`src/rtl/imem_fetch_unit.sv`:
```
// imem_fetch_unit: fetches one 32-bit instruction as four byte beats from a
// byte-wide memory, big-endian, flagging misaligned requests and stalled memory.
module imem_fetch_unit #(
  parameter int WAIT_LIMIT = 16
) (
  input  logic        clk,
  input  logic        reset,
  input  logic        req_valid,
  input  logic [0:31] req_addr,
  output logic        req_ready,
  output logic        mem_rd,
  output logic [0:31] mem_addr,
  input  logic [0:7]  mem_rdata,
  input  logic        mem_ack,
  output logic        rsp_valid,
  output logic [0:31] rsp_instr,
  output logic [0:31] rsp_addr,
  output logic        rsp_misaligned,
  output logic        rsp_timeout,
  input  logic        rsp_ready
);

  typedef enum logic [1:0] {
    IDLE,
    FETCH,
    RESP
  } state_e;

  localparam logic [7:0] WaitLast = 8'(WAIT_LIMIT - 1);

  state_e      state_q;
  logic [1:0]  beat_q;
  logic [7:0]  wait_q;
  logic        req_ready_q;
  logic        mem_rd_q;
  logic [0:31] mem_addr_q;
  logic        rsp_valid_q;
  logic [0:31] rsp_instr_q;
  logic [0:31] rsp_addr_q;
  logic        rsp_mis_q;
  logic        rsp_tmo_q;

  logic        beat_last;
  logic        wait_last;
  logic        misaligned;
  logic [0:31] next_addr;

  assign beat_last  = (beat_q == 2'd3);
  assign wait_last  = (wait_q == WaitLast);
  assign misaligned = (req_addr[30:31] != 2'b00);
  assign next_addr  = rsp_addr_q + {30'd0, beat_q} + 32'd1;

  // First FETCH cycle only raises the strobe; acks count once mem_rd is up.
  always_ff @(posedge clk or negedge reset) begin
    if (!reset) begin
      state_q     <= IDLE;
      beat_q      <= '0;
      wait_q      <= '0;
      req_ready_q <= 1'b1;
      mem_rd_q    <= 1'b0;
      mem_addr_q  <= '0;
      rsp_valid_q <= 1'b0;
      rsp_instr_q <= '0;
      rsp_addr_q  <= '0;
      rsp_mis_q   <= 1'b0;
      rsp_tmo_q   <= 1'b0;
    end else begin
      unique case (state_q)
        IDLE: begin
          if (req_valid) begin
            req_ready_q <= 1'b0;
            rsp_addr_q  <= req_addr;
            rsp_instr_q <= '0;
            beat_q      <= '0;
            wait_q      <= '0;
            if (misaligned) begin
              state_q     <= RESP;
              rsp_valid_q <= 1'b1;
              rsp_mis_q   <= 1'b1;
            end else begin
              state_q <= FETCH;
            end
          end
        end
        FETCH: begin
          unique case (1'b1)
            !mem_rd_q: begin
              mem_rd_q   <= 1'b1;
              mem_addr_q <= rsp_addr_q;
            end
            mem_rd_q && mem_ack: begin
              rsp_instr_q[{beat_q, 3'b000} +: 8] <= mem_rdata;
              wait_q <= '0;
              if (beat_last) begin
                state_q     <= RESP;
                mem_rd_q    <= 1'b0;
                rsp_valid_q <= 1'b1;
              end else begin
                beat_q     <= beat_q + 2'd1;
                mem_addr_q <= next_addr;
              end
            end
            mem_rd_q && !mem_ack && wait_last: begin
              state_q     <= RESP;
              mem_rd_q    <= 1'b0;
              rsp_valid_q <= 1'b1;
              rsp_tmo_q   <= 1'b1;
              rsp_instr_q <= '0;
            end
            mem_rd_q && !mem_ack && !wait_last: begin
              wait_q <= wait_q + 8'd1;
            end
            default: ;
          endcase
        end
        RESP: begin
          if (rsp_ready) begin
            state_q     <= IDLE;
            rsp_valid_q <= 1'b0;
            rsp_mis_q   <= 1'b0;
            rsp_tmo_q   <= 1'b0;
            req_ready_q <= 1'b1;
          end
        end
        default: begin
          state_q     <= IDLE;
          req_ready_q <= 1'b1;
          mem_rd_q    <= 1'b0;
          rsp_valid_q <= 1'b0;
          rsp_mis_q   <= 1'b0;
          rsp_tmo_q   <= 1'b0;
        end
      endcase
    end
  end

  assign req_ready      = req_ready_q;
  assign mem_rd         = mem_rd_q;
  assign mem_addr       = mem_addr_q;
  assign rsp_valid      = rsp_valid_q;
  assign rsp_instr      = rsp_instr_q;
  assign rsp_addr       = rsp_addr_q;
  assign rsp_misaligned = rsp_mis_q;
  assign rsp_timeout    = rsp_tmo_q;

`ifndef SYNTHESIS
  a_flags_excl: assert property (@(posedge clk) disable iff (!reset)
    !(rsp_misaligned && rsp_timeout));
  a_ready_idle: assert property (@(posedge clk) disable iff (!reset)
    req_ready == (state_q == IDLE));
`endif

endmodule

```
`config.mk`:
```
export PLATFORM = ihp-sg13g2
export DESIGN_NAME = imem_fetch_unit
export DESIGN_NICKNAME = d
export VERILOG_FILES = /design/src/rtl/imem_fetch_unit.sv
export SDC_FILE = /design/constraint.sdc
export NUM_CORES = 1
export LEC_CHECK = 0
export BUFFER_PORTS_ARGS = -buffer_cell sg13g2_buf_2
export CAP_MARGIN = 20
export CORE_ASPECT_RATIO = 1.5
export CORE_MARGIN = 20
export CORE_UTILIZATION = 50
export CTS_BUF_LIST = sg13g2_buf_16
export DETAILED_ROUTE_END_ITERATION = 10
export HOLD_SLACK_MARGIN = 0.05
export PLACE_DENSITY_LB_ADDON = 0.2
export SLEW_MARGIN = 20
export SYNTH_ARGS = -nofsm -noshare
export SYNTH_HDL_FRONTEND = slang
export SYNTH_SLANG_ARGS = --single-unit
```
`constraint.sdc`:
```
create_clock -name clk -period 3.51 [get_ports clk]
set_clock_uncertainty 0.05 [all_clocks]
set_input_delay 0.1755 -clock clk [delete_from_list [all_inputs] [get_ports clk]]
set_output_delay 0.1755 -clock clk [all_outputs]
set_load 0.02 [all_outputs]
```
==> run summary, run 1 <==
die height: 213 um
Routed WL: 23.7 mm
num tapcells: 0
DRC Markers: 0
share of cells above drive strength 1: 26.1%
sw power: 1670 uW
Vias per Instance: 6.14
switching fraction of total power: 25.4%
most frequent cell after synthesis: dfrbpq_1
Avg Cell Area, Syn: 18.6 um2
full die area: 0.0332 mm2
Pwr per Cell Area: 463 mW/mm2
CTS clk-pin slew, worst paths: 0.02 ns
multiplexer share of the synthesized area: 5.27%
dpl cells: 693
cts bufs inserted: 49
maximum clock rate: 554 MHz
Sequential Power Share: 39.4%
final slew viol count: 0
simple-gate share of the synthesized area: 19.2%
# setup viols final: 0
Clock Tree Root: buf_16
Seq cells post-synth: 113
Synth area leader: dfrbpq_1
Clock power frac: 40.7%
drt initial violations: 290
RSZ-0062 raised after global routing: no
Slowest cell on crit path: o21ai_1
Metal3 routed WL: 9.46 mm
Final min period: 1.81 ns
gpl congestion: 0.546
fin crit share: 51.4%
Post-CTS Setup Inserts: 0
top area cells in the synthesized netlist: dfrbpq_1 55%, o21ai_1 5.7%, mux2_1 5.1%
xor-xnor portion of the synthesized cell area: 4.06%
Leak: 0.482 uW
startpoint types: register
CTS sink cnt: 113
fin cells: 796
largest family of logic cells by synthesized area: simple AND/OR/NAND/NOR gates
Yosys warning count: 1
Initial Util: 51.1%
WP data required: 3.62 ns
PortBufs: 145
Comb pwr share: 19.9%
Synth Instances: 538
HP Class: primary input to register
post-synthesis cell area: 0.0100 mm2
Area Overhead vs Synth: 41.5%
total negative slack: 0 ns
first-pass GRT wire length: 36.0 mm
Max clock buf depth: 3
post-synth cell types: 36
number of global-route vias before repair: 4907
Mapped Nets: 583
post-DR wirelength/cell: 29.8 um
DRT Pass-1 Iters: 4
vias: 4889
crit path cell chain: buf_1, and2_1, o21ai_1, nand2_1, buf_1, buf_1, buf_1, buf_1, o21ai_1
critical path capture point type: register
outcome: complete, but fails checks
hpwl dp: 17.0 mm
post-route ant nets: 0
initial antenna violation count: 0
CP Buf/Inv Count: 5
Int Pwr: 4900 uW
kind of critical path: register to register
pin count of the biggest net entering global routing: 17
post-synthesis compound-gate area fraction: 10.8%
crit path DAT: 1.91 ns
total I/O pin count: 146
DRT Metal2 WL: 13.3 mm
top_reg_cell synth: dfrbpq_1
Clock Latency Late Sink: 0.29 ns
antenna cell count: 0
Routed Metal4 length: 948 um
CP top delay family: buffers and inverters
Die W: 156 um
CP max FO: 8
maximum capacitance violations: 0
Max-slew headroom: 75.1%
# H-tree levels: 5
TritonCTS clock tree: built
synth cell count leaders: 113 x dfrbpq_1, 66 x nand2_1, 63 x o21ai_1, 35 x and2_1, 30 x nand4_1
standard-cell rows: 45
max-fanout violation count: 1
Largest stage delay, worst path: 0.25 ns
CP dominant cell by count: buf_1
Final Hold Vio Count: 0
pin slew with the least headroom to its limit: 0.623 ns
post-synth top area share: 55.2%
failing checks: max-fanout violations
Nets: 828
Seq/Total Area, Yosys: 55.2%
GRT Util Overall: 9.80%
Core ar.: 0.0196 mm2
gr ovfl total: 0
peak supply drop: 19300 uV
## power by group through the flow
stage               Clock (uW)  Combinational [uW]  Sequential (uW)
floorplan                    0                 661             2710
global placement             0                1250             2570
detailed placement           0                1270             2590
CTS                       2680                1310             2580
global route              2760                1430             2630
finish                    2670                1310             2580
## kinds of logic after synthesis
family / Yosys count
muxes: 29
AOI/OAI and AO/OA: 105
and+or+nand+nor: 209
xor gates and xnor gates: 28
buffers and inverters: 54
DFF: 113
## layout by cell type, fill, tap and decap left out, types with 8 or more instances in the layout
cell type / Yosys / routed
xor2_1: 22 / 22
o21ai_1: 63 / 63
nand4_1: 30 / 30
nand2_1: 66 / 66
nor2_1: 13 / 13
inv_1: 14 / 29
dfrbpq_1: 113 / 113
and2_1: 35 / 35
dlygate4sd3_1: 0 / 39
a21o_1: 27 / 27
buf_2: 17 / 147
and3_1: 8 / 8
buf_16: 0 / 49
mux2_1: 28 / 28
buf_1: 11 / 48
nand3_1: 25 / 25
## flip-flops by register name, summed over array words and instances, names as in the netlist
name and flops:
rsp_valid 1, rsp_instr 32, wait_q 8, mem_rd 1, rsp_timeout 1, mem_addr 32
state_q 2, req_ready 1, rsp_misaligned 1, rsp_addr 32, beat_q 2
## cell type report
| class | count | area (um2) |
|---|---|---|
| clock inverters | 15 | 81.6 |
| repair buffers | 234 | 2320 |
| flip-flops and latches | 113 | 5540 |
| clock buffers | 49 | 2220 |
| fillers | 807 | 5410 |
| inverters | 14 | 76.2 |
| multi-input cells | 371 | 3950 |
## path summary, 6_finish.rpt
path | from | endpoint | slack (ns) | cells after the start
max | beat_q[1]$_DFFE_PN0P_ | mem_addr[21]$_DFFE_PN0P_ | 1.70 | 9
min | mem_rdata[3] | rsp_instr[27]$_DFFE_PN0P_ | 0.1 | 3
max reg2reg | beat_q[1]$_DFFE_PN0P_ | mem_addr[21]$_DFFE_PN0P_ | 1.70 | 9
min reg2reg | mem_addr[26]$_DFFE_PN0P_ | mem_addr[26]$_DFFE_PN0P_ | 0.23 | 2
max in group asynchronous | reset | req_ready$_DFFE_PN1P_ | 1.95 | 6
min in group asynchronous | reset | rsp_instr[2]$_DFFE_PN0P_ | 0.44 | 2
## worst reg2reg max path: cells and delay by family, from the launching register on
kind | cells | stage delay [ns]
compound gates | 2 | 0.36
buf+inv | 5 | 0.75
flops | 1 | 0.19
simple gates | 2 | 0.34
## through the flow
stage	hold WS (ns)	setup WS (ns)	utilization, %	instance area [um2]	total power, uW
2_1_floorplan	0.221	2.23	-	10000	3370
3_3_place_gp	0.221	1.78	57.4	11200	3820
3_5_place_dp	0.227	1.70	57.4	11200	3860
4_1_cts	0.0529	1.70	72.2	14100	6580
5_1_grt	0.0685	1.55	72.4	14200	6820
6_report	0.0954	1.70	72.4	14200	6560
## routing by layer
layer   GRT usage, %  vias up  share of wire, %
Metal1             -     2479                 -
Metal2          27.0     2268                56
Metal3          13.4      142                40
Metal4         0.416        0               4.0
Metal5             0        -                 0
## what timing repair did
action	in CTS	in global routing
hold endpoints to repair	37	4
hold buffers	37	2
resized for setup	0	0
(Power assumes the default switching activity.)
==> run 2: changes to the inputs <==
clock period = 1.9 ns   (was 3.51 ns; I/O delays follow)
==> run summary, run 2 (synthesis gave the netlist of run 1 again) <==
failing checks: max-fanout violations
peak supply drop: 14000 uV
TritonCTS clock tree: built
Max clock buf depth: 3
Vias per Instance: 6.01
Core ar.: 0.0196 mm2
commonest non-fill, non-tap cell in the layout: buf_2
gpl congestion: 0.544
Worst Reg-to-Reg Cells: 6
Clock Latency Late Sink: 0.28 ns
Metal3 routed WL: 9.36 mm
crit path DAT: 1.69 ns
pre-CTS setup slack: 0.383 ns
maximum capacitance violations: 0
Routed WL: 23.0 mm
startpoint types: register
Routed Metal4 length: 847 um
DRT Metal2 WL: 12.7 mm
share of cells above drive strength 1: 25.8%
initial antenna violation count: 0
# fillers: 801
number of global-route vias before repair: 4885
CTS sink cnt: 113
RSZ-0062 raised after global routing: no
Final Hold Vio Count: 0
kind of critical path: register to register
outcome: complete, but fails checks
cts bufs inserted: 49
post-DR wirelength/cell: 28.5 um
Area Overhead vs Synth: 42.5%
num tapcells: 0
CP max FO: 8
Nets: 837
DRT Pass-1 Iters: 4
DRC Markers: 0
commonest non-fill, non-tap cells in the layout: 147 x buf_2, 113 x dfrbpq_1, 66 x nand2_1
Clock Tree Root: buf_16
first-pass GRT wire length: 35.0 mm
Die W: 156 um
die height: 213 um
hold path depth: 4
post-route ant nets: 0
WP data required: 2.01 ns
# setup viols final: 0
PortBufs: 145
hpwl dp: 16.9 mm
Final min period: 1.58 ns
Initial Util: 51.1%
# H-tree levels: 5
total negative slack: 0 ns
CTS clk-pin slew, worst paths: 0.02 ns
Seq. cell area: 0.00554 mm2
Leak: 0.478 uW
Post-CTS Resized: 0
total I/O pin count: 146
gr ovfl total: 0
Max-slew headroom: 81.7%
critical path capture point type: register
Hold-fix buffers, CTS: 43
max-fanout violation count: 1
fin crit share: 83.3%
maximum clock rate: 632 MHz
final slew viol count: 0
multi-input logic area: 0.00395 mm2
PnR worst setup slack: 0.317 ns
pin count of the biggest net entering global routing: 17
GRT Util Overall: 9.44%
HP Class: primary input to register
vias: 4842
drt initial violations: 377
antenna cell count: 0
full die area: 0.0332 mm2
standard-cell rows: 45
Post-CTS Setup Inserts: 0
pin slew with the least headroom to its limit: 0.460 ns
Pwr per Cell Area: 847 mW/mm2
[run 2: cell count changes in the layout (fill, tap and decap cells not counted)]
cell	before	now
buf_1	48	53
dlygate4sd3_1	39	43
[run 2: area by class of cell]
class                      count  area share, %
multi-input combinational    371           27.6
sequential                   113           38.8
clock inverter                15          0.572
clock buffer                  49           15.6
inverter                      14          0.534
timing repair buffer         243           16.9
[run 2: path summary, 6_finish.rpt]
kind                                               start                       end  slack, ns
worst max register to register  rsp_addr[22]$_DFFE_PN0P_   mem_addr[2]$_DFFE_PN0P_       0.32
worst min register to register  mem_addr[20]$_DFFE_PN0P_  mem_addr[20]$_DFFE_PN0P_       0.23
max in group asynchronous                          reset  mem_addr[14]$_DFFE_PN0P_       0.80
min in group asynchronous                          reset    state_q[0]$_DFFE_PN0P_       0.40
worst min-delay path                           req_valid     beat_q[1]$_DFFE_PN0P_       0.07
worst max-delay path            rsp_addr[22]$_DFFE_PN0P_   mem_addr[2]$_DFFE_PN0P_       0.32
[run 2: through the flow]
step	instance area (um2)	total power, uW	hold WS, ns	utilization [%]	instances
after global routing	14300	12600	0.0831	72.9	805
final	14300	12100	0.0735	72.9	805
after global placement	11300	7070	0.207	57.5	698
after floorplan	10000	6220	0.141	-	538
after CTS	14300	12200	0.0623	72.9	805
after detailed placement	11300	7130	0.211	57.5	698
[run 2: worst max-delay path: stages, from the launching register on]
cell      delay [ns]
dfrbpq_1        0.25
nand4_1         0.27
nor3_2          0.25
nand3_1         0.19
buf_1           0.18
or4_1           0.21
nand3_1         0.05
[run 2: report_power, final]
part	switching, uW	total (uW)	internal [uW]
combinational	1380	2410	1030
sequential	490	4760	4270
clock	1180	4930	3750
total	3050	12100	9060
[run 2: layer usage]
| metal | share of wire (%) | global-route usage, % | up-vias |
|---|---|---|---|
| Metal5 | 0 | 0 | - |
| Metal4 | 3.7 | 0.166 | 0 |
| Metal3 | 41 | 13.4 | 131 |
| Metal2 | 56 | 25.7 | 2218 |
| Metal1 | - | - | 2493 |
